**src/rtl/header_stripper_pkg.sv**
```systemverilog
// -----------------------------------------------------------------------------
// header_stripper_pkg
//   Shared types and elaboration helpers for the header stripper slice.
//   - state_e            : control FSM states (DROP_ST only reachable when the
//                          HEADER_STRIPPER_FILTER_EN build option is defined)
//   - header_word_count  : number of stream words making up one header
//   - empty_width        : width of the Avalon-ST empty field for a data width
// -----------------------------------------------------------------------------
package header_stripper_pkg;

    typedef enum logic [1:0] {
        HDR_ST  = 2'd0,
        DATA_ST = 2'd1,
        DROP_ST = 2'd2
    } state_e;

    function automatic int header_word_count(input int header_size, input int data_width);
        return header_size / data_width;
    endfunction

    // Byte-lane count needs at least one bit even for an 8-bit bus.
    function automatic int empty_width(input int data_width);
        return (data_width > 8) ? $clog2(data_width / 8) : 1;
    endfunction

endpackage

```
**src/rtl/avalon_st_if.sv**
```systemverilog
// -----------------------------------------------------------------------------
// avalon_st_if
//   Avalon-ST packet interface: data, valid, ready, sop, eop, empty.
//   modport master : source side (drives data/valid/sop/eop/empty, reads ready)
//   modport slave  : sink side   (reads data/valid/sop/eop/empty, drives ready)
// -----------------------------------------------------------------------------
interface avalon_st_if
    import header_stripper_pkg::*;
#(
    parameter int DATA_WIDTH  = 128,
    parameter int EMPTY_WIDTH = empty_width(DATA_WIDTH)
);
    logic [DATA_WIDTH-1:0]  data;
    logic                   valid;
    logic                   ready;
    logic                   sop;
    logic                   eop;
    logic [EMPTY_WIDTH-1:0] empty;

    modport master (output data, valid, sop, eop, empty, input ready);
    modport slave  (input data, valid, sop, eop, empty, output ready);
endinterface

```
**src/rtl/header_capture.sv**
```systemverilog
// -----------------------------------------------------------------------------
// header_capture
//   Word-indexed header capture. Each accepted header-phase word is stored in
//   slot cnt (slot 0 on sop); the word completing the header is merged with the
//   stored slots and loaded into header_data in one step, so partial captures
//   never disturb the last complete header.
//   Build option HEADER_STRIPPER_FILTER_EN adds the match/mask compare on the
//   completed header.
// Ports
//   clk, rst_n    : clock, asynchronous active-low reset
//   wr_en         : a word is accepted while the stripper is in its header phase
//   wr_sop/wr_eop : sop/eop of that word
//   wr_data       : the word itself
//   hdr_match     : (filter build) expected header value
//   hdr_mask      : (filter build) bits of hdr_match that are compared
//   mismatch      : (filter build) completed header differs under mask (valid with load)
//   load          : combinational strobe, this word completes a header
//   header_data   : last complete header, MSBs = first stream word
//   done          : 1-cycle pulse, header_data just updated
//   err           : 1-cycle pulse, truncated header or sop resync
// -----------------------------------------------------------------------------
module header_capture
    import header_stripper_pkg::*;
#(
    parameter int DATA_WIDTH  = 128,
    parameter int HEADER_SIZE = 256
) (
    input  logic                   clk,
    input  logic                   rst_n,
    input  logic                   wr_en,
    input  logic                   wr_sop,
    input  logic                   wr_eop,
    input  logic [DATA_WIDTH-1:0]  wr_data,
`ifdef HEADER_STRIPPER_FILTER_EN
    input  logic [HEADER_SIZE-1:0] hdr_match,
    input  logic [HEADER_SIZE-1:0] hdr_mask,
    output logic                   mismatch,
`endif
    output logic                   load,
    output logic [HEADER_SIZE-1:0] header_data,
    output logic                   done,
    output logic                   err
);

    localparam int HWC = header_word_count(HEADER_SIZE, DATA_WIDTH);
    localparam int CW  = $clog2(HWC) + 1;

    logic [CW-1:0]          cnt_q, cnt_d;
    logic [CW-1:0]          slot;
    logic                   take;
    logic [HEADER_SIZE-1:0] buf_q, buf_d;
    logic [HEADER_SIZE-1:0] assembled;
    logic [HEADER_SIZE-1:0] header_q, header_d;
    logic                   done_q, done_d;
    logic                   err_q, err_d;

    // NOTE: every signal assigned in always_comb gets a default first, so no
    // path leaves it unassigned and no latch is inferred.
    always_comb begin
        // Out-of-packet words (no sop while idle) are not captured.
        take = wr_en && (wr_sop || (cnt_q != '0));
        // A sop always restarts the capture at slot 0.
        slot = wr_sop ? '0 : cnt_q;
        load = take && !wr_eop && (slot == CW'(HWC - 1));

        for (int i = 0; i < HWC; i++) begin
            assembled[HEADER_SIZE-1-i*DATA_WIDTH -: DATA_WIDTH] =
                (slot == CW'(i)) ? wr_data : buf_q[HEADER_SIZE-1-i*DATA_WIDTH -: DATA_WIDTH];
        end

        buf_d = take ? assembled : buf_q;

        cnt_d = cnt_q;
        if (take) begin
            cnt_d = (wr_eop || load) ? '0 : slot + CW'(1);
        end

        header_d = load ? assembled : header_q;
        done_d   = load;
        err_d    = wr_en && ((wr_sop && (cnt_q != '0)) || (take && wr_eop));
    end

`ifdef HEADER_STRIPPER_FILTER_EN
    assign mismatch = |((assembled ^ hdr_match) & hdr_mask);
`endif

    // NOTE: sequential state uses non-blocking assignments so every flop
    // samples pre-edge values regardless of block ordering.
    always_ff @(posedge clk or negedge rst_n) begin
        if (!rst_n) begin
            cnt_q    <= '0;
            header_q <= '0;
            done_q   <= 1'b0;
            err_q    <= 1'b0;
        end else begin
            cnt_q    <= cnt_d;
            header_q <= header_d;
            done_q   <= done_d;
            err_q    <= err_d;
        end
    end

    // NOTE: the slot buffer has no reset; every slot is written by the current
    // packet before it can reach header_data.
    always_ff @(posedge clk) begin
        buf_q <= buf_d;
    end

    assign header_data = header_q;
    assign done        = done_q;
    assign err         = err_q;

endmodule

```
**src/rtl/header_stripper.sv**
```systemverilog
// -----------------------------------------------------------------------------
// header_stripper
//   Strips a fixed HEADER_SIZE-bit header from the front of each Avalon-ST
//   packet, presents it as a parallel word and forwards the payload as a new
//   packet with sop re-marked on the first payload word. The payload path is a
//   zero-latency combinational pass-through.
//   Build option HEADER_STRIPPER_FILTER_EN: packets whose header mismatches
//   header_match under header_mask are absorbed without output (pkt_drop).
// Ports
//   clk, rst_n   : clock, asynchronous active-low reset
//   data_in      : avalon_st_if.slave, incoming packets
//   data_out     : avalon_st_if.master, payload packets
//   header_match : (filter build) expected header value
//   header_mask  : (filter build) compared bits
//   pkt_drop     : (filter build) 1-cycle pulse with header_vld on a drop
//   header_data  : captured header, first stream word in the MSBs
//   header_vld   : 1-cycle pulse, header_data complete and valid
//   hdr_err      : 1-cycle pulse, truncated header or sop resync
// -----------------------------------------------------------------------------
module header_stripper
    import header_stripper_pkg::*;
#(
    parameter int DATA_WIDTH  = 128,
    parameter int HEADER_SIZE = 256
) (
    input  logic                   clk,
    input  logic                   rst_n,
    avalon_st_if.slave             data_in,
    avalon_st_if.master            data_out,
`ifdef HEADER_STRIPPER_FILTER_EN
    input  logic [HEADER_SIZE-1:0] header_match,
    input  logic [HEADER_SIZE-1:0] header_mask,
    output logic                   pkt_drop,
`endif
    output logic [HEADER_SIZE-1:0] header_data,
    output logic                   header_vld,
    output logic                   hdr_err
);

    if ((HEADER_SIZE < DATA_WIDTH) || ((HEADER_SIZE % DATA_WIDTH) != 0)) begin : g_bad_cfg
        $error("header_stripper: HEADER_SIZE must be a non-zero multiple of DATA_WIDTH");
    end

    state_e state_q, state_d;
    logic   first_q, first_d;
    logic   hdr_wr_en;
    logic   hdr_load;
    logic   in_ready;
    logic   out_valid;
    logic   out_sop;
    logic   out_eop;

    assign hdr_wr_en = (state_q == HDR_ST) && data_in.valid;

`ifdef HEADER_STRIPPER_FILTER_EN
    logic hdr_mismatch;
    logic drop_q;
`endif

    header_capture #(
        .DATA_WIDTH  (DATA_WIDTH),
        .HEADER_SIZE (HEADER_SIZE)
    ) u_capture (
        .clk         (clk),
        .rst_n       (rst_n),
        .wr_en       (hdr_wr_en),
        .wr_sop      (data_in.sop),
        .wr_eop      (data_in.eop),
        .wr_data     (data_in.data),
`ifdef HEADER_STRIPPER_FILTER_EN
        .hdr_match   (header_match),
        .hdr_mask    (header_mask),
        .mismatch    (hdr_mismatch),
`endif
        .load        (hdr_load),
        .header_data (header_data),
        .done        (header_vld),
        .err         (hdr_err)
    );

    // State register
    always_ff @(posedge clk or negedge rst_n) begin
        if (!rst_n) begin
            state_q <= HDR_ST;
            first_q <= 1'b0;
        end else begin
            state_q <= state_d;
            first_q <= first_d;
        end
    end

`ifdef HEADER_STRIPPER_FILTER_EN
    always_ff @(posedge clk or negedge rst_n) begin
        if (!rst_n) begin
            drop_q <= 1'b0;
        end else begin
            drop_q <= hdr_load && hdr_mismatch;
        end
    end

    assign pkt_drop = drop_q;
`endif

    // Next-state logic
    always_comb begin
        state_d = state_q;
        first_d = first_q;
        unique case (state_q)
            HDR_ST: begin
                if (hdr_load) begin
                    state_d = DATA_ST;
                    first_d = 1'b1;
`ifdef HEADER_STRIPPER_FILTER_EN
                    if (hdr_mismatch) begin
                        state_d = DROP_ST;
                        first_d = 1'b0;
                    end
`endif
                end
            end
            DATA_ST: begin
                if (data_in.valid && data_out.ready) begin
                    first_d = 1'b0;
                    if (data_in.eop) begin
                        state_d = HDR_ST;
                    end
                end
            end
            DROP_ST: begin
                // Always ready here, so valid alone is a handshake.
                if (data_in.valid && data_in.eop) begin
                    state_d = HDR_ST;
                end
            end
            default: state_d = HDR_ST;
        endcase
    end

    // Output logic: header and drop phases absorb words, data phase passes through.
    always_comb begin
        in_ready  = 1'b1;
        out_valid = 1'b0;
        out_sop   = 1'b0;
        out_eop   = 1'b0;
        if (state_q == DATA_ST) begin
            in_ready  = data_out.ready;
            out_valid = data_in.valid;
            // Input sop is payload here; only the first payload word is marked.
            out_sop   = data_in.valid && first_q;
            out_eop   = data_in.valid && data_in.eop;
        end
    end

    assign data_in.ready  = in_ready;
    assign data_out.valid = out_valid;
    assign data_out.sop   = out_sop;
    assign data_out.eop   = out_eop;
    assign data_out.data  = data_in.data;
    assign data_out.empty = out_eop ? data_in.empty : '0;

endmodule

```
**src/flat_wrapper.sv**
```systemverilog
// flat-port wrapper written by rule: the top's interface ports become plain ports
module header_stripper_flat import header_stripper_pkg::*;
#(
    parameter int DATA_WIDTH  = 128,
    parameter int HEADER_SIZE = 256
)
  (clk, rst_n, header_data, header_vld, hdr_err, data_in_data, data_in_valid, data_in_sop, data_in_eop, data_in_empty, data_in_ready, data_out_data, data_out_valid, data_out_sop, data_out_eop, data_out_empty, data_out_ready);
  avalon_st_if #(.DATA_WIDTH(DATA_WIDTH)) data_in_i ();
  avalon_st_if #(.DATA_WIDTH(DATA_WIDTH)) data_out_i ();
  input  logic clk;
  input  logic rst_n;
  output logic [HEADER_SIZE-1:0] header_data;
  output logic header_vld;
  output logic hdr_err;
  input wire logic [$bits(data_in_i.data)-1:0] data_in_data;
  input wire logic [$bits(data_in_i.valid)-1:0] data_in_valid;
  input wire logic [$bits(data_in_i.sop)-1:0] data_in_sop;
  input wire logic [$bits(data_in_i.eop)-1:0] data_in_eop;
  input wire logic [$bits(data_in_i.empty)-1:0] data_in_empty;
  output wire logic [$bits(data_in_i.ready)-1:0] data_in_ready;
  output wire logic [$bits(data_out_i.data)-1:0] data_out_data;
  output wire logic [$bits(data_out_i.valid)-1:0] data_out_valid;
  output wire logic [$bits(data_out_i.sop)-1:0] data_out_sop;
  output wire logic [$bits(data_out_i.eop)-1:0] data_out_eop;
  output wire logic [$bits(data_out_i.empty)-1:0] data_out_empty;
  input wire logic [$bits(data_out_i.ready)-1:0] data_out_ready;
  assign data_in_i.data = data_in_data;
  assign data_in_i.valid = data_in_valid;
  assign data_in_i.sop = data_in_sop;
  assign data_in_i.eop = data_in_eop;
  assign data_in_i.empty = data_in_empty;
  assign data_in_ready = data_in_i.ready;
  assign data_out_data = data_out_i.data;
  assign data_out_valid = data_out_i.valid;
  assign data_out_sop = data_out_i.sop;
  assign data_out_eop = data_out_i.eop;
  assign data_out_empty = data_out_i.empty;
  assign data_out_i.ready = data_out_ready;
  header_stripper #(.DATA_WIDTH(DATA_WIDTH), .HEADER_SIZE(HEADER_SIZE)) u_core (.clk(clk), .rst_n(rst_n), .data_in(data_in_i), .data_out(data_out_i), .header_data(header_data), .header_vld(header_vld), .hdr_err(hdr_err));
endmodule
```
**config.mk**
```make
export PLATFORM = asap7
export DESIGN_NAME = header_stripper_flat
export DESIGN_NICKNAME = d
export VERILOG_FILES = /design/src/rtl/header_stripper_pkg.sv /design/src/rtl/avalon_st_if.sv /design/src/rtl/header_capture.sv /design/src/rtl/header_stripper.sv /design/src/flat_wrapper.sv
export SDC_FILE = /design/constraint.sdc
export NUM_CORES = 1
export LEC_CHECK = 0
export BUFFER_PORTS_ARGS = -buffer_cell BUFx2_ASAP7_75t_R
export CAP_MARGIN = 10
export CORE_MARGIN = 1
export CORE_UTILIZATION = 35
export CORNER = BC
export DETAILED_ROUTE_END_ITERATION = 16
export PLACE_DENSITY = 0.69
export SLEW_MARGIN = 20
export SYNTH_ARGS = -nofsm -noshare
export SYNTH_HDL_FRONTEND = slang
export SYNTH_SLANG_ARGS = --single-unit
```
**constraint.sdc**
```tcl
# times in ps, capacitances in fF
create_clock -name clk -period 190 [get_ports clk]
set_clock_uncertainty 5 [all_clocks]
set_input_delay 0 -clock clk [delete_from_list [all_inputs] [get_ports clk]]
set_output_delay 0 -clock clk [all_outputs]
set_load 0.5 [all_outputs]
```
==> summary.txt, run 1 <==
Share of cells above drive strength 1: 56.3%
GRT Total Usage: 9.93%
Clock Tree Buf Depth: 3
Filler cells: 2,772
Non-Filler Instances: 3,454
Yosys reg bits: 390
Hold Path Depth: 7
DIE HEIGHT: 28.4 um
Netlist cell types: 22
Layout Nets: 3,335
Starting density of the core: 35.3%
Slew @ Worst Pin: 158 ps
Post-Synthesis Cell Area: 244 um^2
VDD IR max: 11.9 mV
Clock latency on the worst-skew pair: 70 ps
Clk slew on worst S/H paths: 15 ps
Arrival @ worst endpoint: 264 ps
Final GP Congestion: 0.573
Final setup fails: 225
Average size of a mapped cell: 0.142 um^2
YS warnings: 1
Slew headroom: 50.7%
Power per cell area: 37,900 nW/um^2
HP Class: input port to flop
DR WL/cell: 2.25 um
Post-synth top area cell: DFFASRHQNx1
# port buffers: 531
Area grow syn2layout: 51.4%
GRT overflow: 0
Share of the yosys chip area belonging to registers: 56.0%
Failing checks: setup timing
Setup TNS: -1822 ps
Tcrit/Tclk final: 107%
Outcome: finished, violations left
Post-Syn Instances: 1,712
Detailed Routing Iterations Pass 1: 4
Max_cap viols: 0
Core area: 690 um^2
Clock sinks: 390
Combinational share of power: 37.5%
Antenna Cells: 0
Post-Route WL: 7.76 mm
Clk network pwr share: 16.5%
Clock buffer count from CTS: 21
Largest net degree at the start of global routing: 43
Multi-input gate area: 75.4 um^2
Adder-Cell Fraction of Synth Area: 0.0538%
Post-synth top flop: DFFASRHQNx1
Final Hold Vio Count: 0
Compound-gate portion of the synthesized area: 17.4%
Clock root cell: BUFx8
I/O pin count: 532
DRC: 0
Achievable clock frequency: 4920 MHz
Post-DRT Antenna Nets: 0
Placed Instances: 2,602
DR iter-0 viols: 412
Die area: 806 um^2
Worst setup margin: -13.3 ps
Via/cell ratio: 6.29
Row count: 97
Vias in the first global route: 19,200
Setup crit start kind: flop
H-Tree Level Count: 1
CP max FO: 11
Switching share of total power: 29.8%
Main combinational cell family by area after synthesis: compound AO/OA/AOI/OAI gates
Final Max Slew Viols: 0
Async S/R FF share, synth: 67.2%
Synth area leaders: DFFASRHQNx1 (41%), DFFHQNx1 (15%), OA21x2 (6.9%)
First-pass GRT wire length: 10.4 mm
Crit Path Class: flop to flop
Total power: 14,000 uW
R2r worst-path depth: 8
Synthesized-area fraction occupied by and/or/nand/nor cells: 13.3%
DR vias: 21,700
RSZ-0062 raised after global routing: true
Post-route cell area: 369 um^2
M2 Wirelength: 2.36 mm
Critical Path Start: u_core.state_q[0]
Post-synth top cells: INVx1 (297), DFFASRHQNx1 (262), BUFx2 (175)
Crit path capture: u_core.u_capture.header_data[8]
Most frequent cell after synthesis: INVx1
Post-route minimum period: 203 ps
R2R Path Start: u_core.state_q[0]
CTS tree: built
Post-synthesis xor/xnor area fraction: 0%
Reg-to-reg endpoint: u_core.u_capture.header_data[8]
Worst reg2reg setup slack: -13 ps
Pint: 9810 uW
M3 wire len: 3.97 mm
DP Area: 291 um^2
Hpwl dp: 4.59 mm
Sequential cell area: 137 um^2
M4 WL: 951 um
Die width: 28.4 um
Flop pwr share: 46.0%
Crit. End Element: flop
Worst EP required: 251 ps
Share of the synthesized area in the top cell type: 40.7%
Leakage: 0.212 uW
Switching Power: 4170 uW
[worst min path at each step]
| stage | end | startpoint |
|---|---|---|
| after floorplan | u_core.first_q | rst_n |
| after global placement | u_core.u_capture.header_data[73] | rst_n |
| after global routing | u_core.u_capture.buf_q[175] | data_in_data[47] |
| after CTS | u_core.u_capture.header_data[83] | data_in_data[83] |
| final | u_core.u_capture.buf_q[175] | data_in_data[47] |
| after detailed placement | u_core.u_capture.header_data[73] | rst_n |
[kinds of logic (layout without fill, tap and decap cells)]
logic type,count (synthesis),after routing
buffers and inverters,525,1763
AOI/OAI and AO/OA,425,425
DFF,390,390
and+or+nand+nor,370,370
adders and majority gates,1,1
other,1,262
[placed cells by master, fill, tap and decap left out, types with 9 or more instances in the layout]
cell type,n
OA21x2,164
TIEHIx1,262
BUFx16f,18
BUFx3,44
INVx1,296
DFFHQNx1,128
BUFx2,1287
OAI21x1,93
BUFx4f,9
OR2x2,130
AND2x2,37
BUFx12f,41
OR3x1,93
AO21x1,165
DFFASRHQNx1,262
NOR2x1,94
BUFx6f,52
[stage by stage]
| step | hold WS [ps] | utilization (%) | worst slack, ps |
|---|---|---|---|
| 6_report | 2.91 | 53.5 | -13.3 |
| 5_1_grt | 1.10 | 53.5 | -18.4 |
| 4_1_cts | -52.1 | 49.7 | -7.62 |
| 3_5_place_dp | 3.30 | 42.2 | -15.5 |
| 3_3_place_gp | 2.97 | 42.2 | -14.7 |
| 2_1_floorplan | -21.9 | - | 2.40 |
[registers in the layout, summed over array words and instances, names as in the netlist]
signal,cells
u_core.u_capture.cnt_q,2
u_core.u_capture.header_data,256
u_core.u_capture.buf_q,128
u_core.first_q,1
u_core.u_capture.err,1
u_core.state_q,1
u_core.u_capture.done,1
[routing by layer]
metal | vias up | track usage (%) | share of wire (%)
M1 | 7855 | - | -
M2 | 11500 | 21.4 | 30
M3 | 1911 | 21.3 | 51
M4 | 450 | 2.70 | 12
M5 | 2 | 3.03 | 6.0
M6 | 2 | 0 | 0.026
M7 | - | 0 | 0
[area by class of cell]
| class | instances | share of cell area, % |
|---|---|---|
| Sequential cell | 390 | 37.0 |
| Timing Repair Buffer | 1428 | 31.6 |
| Multi-Input combinational cell | 796 | 20.4 |
| Inverter | 298 | 3.56 |
| Tie cell | 262 | 3.10 |
| Clock buffer | 35 | 2.31 |
| Tap cell | 243 | 1.92 |
| Clock inverter | 2 | 0.0434 |
[power by group through the flow]
stage,Combinational [uW],Clock [uW],Sequential [uW]
finish,5240,2310,6430
global route,5460,2410,6500
CTS,4950,2330,6420
detailed placement,4580,0,6500
global placement,4540,0,6490
floorplan,2810,0,6380
[worst max-delay path, stage by stage, from the launching register on]
cell	delay (ps)
DFFASRHQNx1	45
NAND2x1	10
OR4x2	35
BUFx6f	16
BUFx12f	14
BUFx12f	14
BUFx6f	20
OR2x2	19
OA21x2	12
[what timing repair did]
item | CTS | global route
hold endpoints to repair | 527 | 132
setup buffers | 16 | 20
resized for setup | 52 | 104
pin swaps | 11 | 44
gates cloned | 5 | 24
hold buffers | 534 | 220
endpoints found under the setup margin | 219 | 306
(Power assumes the default switching activity.)
==> run 2, diff against run 1 <==
Settings changed: CORE_UTILIZATION 35 to 25, PLACE_DENSITY 0.69 to 0.56.
==> summary.txt, run 2 (same netlist as run 1, synthesis figures left out) <==
Post-route minimum period: 220 ps (+16.9 ps)
Switching Power: 4120 uW (-1.2%)
Crit. End Element: flop
Worst setup margin: -30.1 ps (-16.9 ps)
Switching share of total power: 29.6% (-0.28 points)
Detailed Routing Iterations Pass 1: 4 (unchanged)
Largest delay share family, worst path: simple AND/OR/NAND/NOR gates
Failing checks: setup timing
Combinational share of power: 36.5% (-1.0 points)
Final cell utilization of the core: 38.0% (-16 points)
Non-Filler Instances: 3,491 (+1.1%)
Share of cells above drive strength 1: 56.2% (-0.14 points)
Buf/Inv on CP: 3 (-1)
Post-Route WL: 7.45 mm (-3.9%)
DR vias: 20,600 (-5.3%)
Most Frequent Cell on Critical Path: BUFx12f
Clock Tree Buf Depth: 3 (unchanged)
DIE HEIGHT: 33.2 um (+17%)
Tcrit/Tclk final: 116% (+8.9 points)
First-pass GRT wire length: 10.3 mm (-0.71%)
VDD IR max: 9.72 mV (-19%)
Clock root cell: BUFx8
Slew headroom: 37.5% (-13 points)
CP cell instances: NAND2x1, OR4x2, BUFx12f, BUFx6f, BUFx12f, OR3x1, OAI21x1
Arrival @ worst endpoint: 269 ps (+5 ps)
Core area: 967 um^2 (+40%)
DR iter-0 viols: 269 (-35%)
DR WL/cell: 2.13 um (-5.0%)
Final Max Slew Viols: 0 (unchanged)
Sequential cell area: 137 um^2 (unchanged)
Die width: 33.2 um (+17%)
Total power: 13,900 uW (-0.32%)
Outcome: finished, violations left
Number of flip-flops in the largest register: 256 (unchanged)
Flop pwr share: 45.8% (-0.2 points)
Slew @ Worst Pin: 200 ps (+42.2 ps)
Largest net degree at the start of global routing: 52 (+21%)
Power per cell area: 38,000 nW/um^2 (+0.18%)
Filler cells: 4,320 (+56%)
Worst reg2reg setup slack: -30 ps (-17 ps)
Worst EP required: 239 ps (-12 ps)
Most frequent cells in the layout: BUFx2 (1,288), INVx1 (296), DFFASRHQNx1 (262), TIEHIx1 (262), AO21x1 (165)
Area grow syn2layout: 50.7%
Crit Path Class: flop to flop
# port buffers: 531 (unchanged)
Starting density of the core: 25.2% (-10 points)
Clk slew on worst S/H paths: 26 ps (+11 ps)
DRC: 0 (unchanged)
Achievable clock frequency: 4540 MHz (-7.7%)
Clock buffer count from CTS: 22 (+4.8%)
RSZ-0062 raised after global routing: true
Leakage: 0.204 uW (-3.7%)
Final GP Congestion: 0.557 (-2.7%)
H-Tree Level Count: 1 (unchanged)
Row count: 115 (+19%)
GRT overflow: 0 (unchanged)
Final Hold Vio Count: 0 (unchanged)
CP max FO: 22 (+11)
Crit path max-delay cell type: DFFASRHQNx1
Layout Nets: 3,325 (-0.30%)
Die area: 1100 um^2 (+37%)
Vias in the first global route: 17,800 (-7.2%)
GRT Total Usage: 7.32% (-2.6 points)
Crit path largest cell delay: 47 ps (+2 ps)
Clock sinks: 390 (unchanged)
Commonest non-fill, non-tap cell in the layout: BUFx2
Post-route cell area: 367 um^2 (-0.50%)
I/O pin count: 532 (unchanged)
Max_cap viols: 0 (unchanged)
Antenna Cells: 0 (unchanged)
Clock latency on the worst-skew pair: 76 ps (+6 ps)
Hold Worst Slack: 2.25 ps (-0.658 ps)
HP Class: input port to flop
Clk network pwr share: 17.7% (+1.2 points)
Hpwl dp: 4.73 mm (+3.0%)
Via/cell ratio: 5.89 (-6.3%)
Post-DRT Antenna Nets: 0 (unchanged)
CTS tree: built
Multi-input gate area: 75.3 um^2 (about the same)
Setup crit start kind: flop
Pint: 9820 uW (about the same)
Final setup fails: 311 (+38%)
DP Area: 292 um^2 (+0.30%)
Placed Instances: 2,646 (+1.7%)
==> run 2: changes by cell type in the layout (fill, tap and decap cells not counted), sizes merged <==
cell,previous run,this run
BUF,1463,1448
INV,300,306
CKINVDC,0,1
==> run 2: repair_timing <==
action	in CTS	in global routing
pin swaps	7	54
setup buffers	4	18
hold buffers	540	224
hold endpoints to repair	544	132
resized for setup	50	78
gates cloned	2	18
setup endpoints to repair	209	359
==> run 2: routing by layer <==
metal / vias to the layer above / wire length (um) / track usage (%) / part of all wire (%)
M7: - / 3 / 0.0351 / 0.040
M6: 2 / 0 / 0 / 0
M5: 2 / 385 / 2.20 / 5.2
M4: 388 / 668 / 2.43 / 9.0
M3: 1242 / 3650 / 15.1 / 49
M2: 11100 / 2740 / 16.0 / 37
M1: 7837 / - / - / -
==> run 2: power by group through the flow <==
| stage | registers [uW] | logic [uW] | clock network [uW] |
|---|---|---|---|
| floorplan | 6380 | 2810 | 0 |
| global placement | 6460 | 4630 | 0 |
| detailed placement | 6460 | 4640 | 0 |
| CTS | 6390 | 4950 | 2510 |
| global route | 6460 | 5370 | 2590 |
| finish | 6380 | 5090 | 2470 |
==> run 2: stage by stage <==
step / TNS (ps) / setup WS (ps)
global placement: -906 / -13.2
floorplan: 0 / 2.40
finish: -4511 / -30.1
global route: -5647 / -27.6
detailed placement: -1079 / -12.9
CTS: -749 / -12.3
==> run 2: final timing paths <==
path,start,end,cells past startpoint
setup / recovery,u_core.state_q[0],u_core.u_capture.header_data[179],7
hold / removal,data_in_sop,u_core.u_capture.buf_q[209],7
setup reg to reg,u_core.state_q[0],u_core.u_capture.header_data[179],7
hold reg to reg,u_core.u_capture.buf_q[137],u_core.u_capture.header_data[137],2
max in group asynchronous,rst_n,u_core.u_capture.header_data[183],6
min in group asynchronous,rst_n,u_core.u_capture.header_data[50],5
==> run 2: worst min-delay path: cells and delay by family <==
kind	cells	cell delay (ps)
compound gates	1	17
buf+inv	5	66
simple gates	1	9
==> run 2: cell type report <==
cell class | instances | area share [%]
Tie cell | 262 | 3.12
Clock inverter | 7 | 0.218
Inverter | 298 | 3.60
Sequential cell | 390 | 37.2
Multi-Input combinational cell | 796 | 20.5
Clock buffer | 33 | 2.40
Tap cell | 288 | 2.29
Timing Repair inverter | 2 | 0.0913
Timing Repair Buffer | 1415 | 30.6
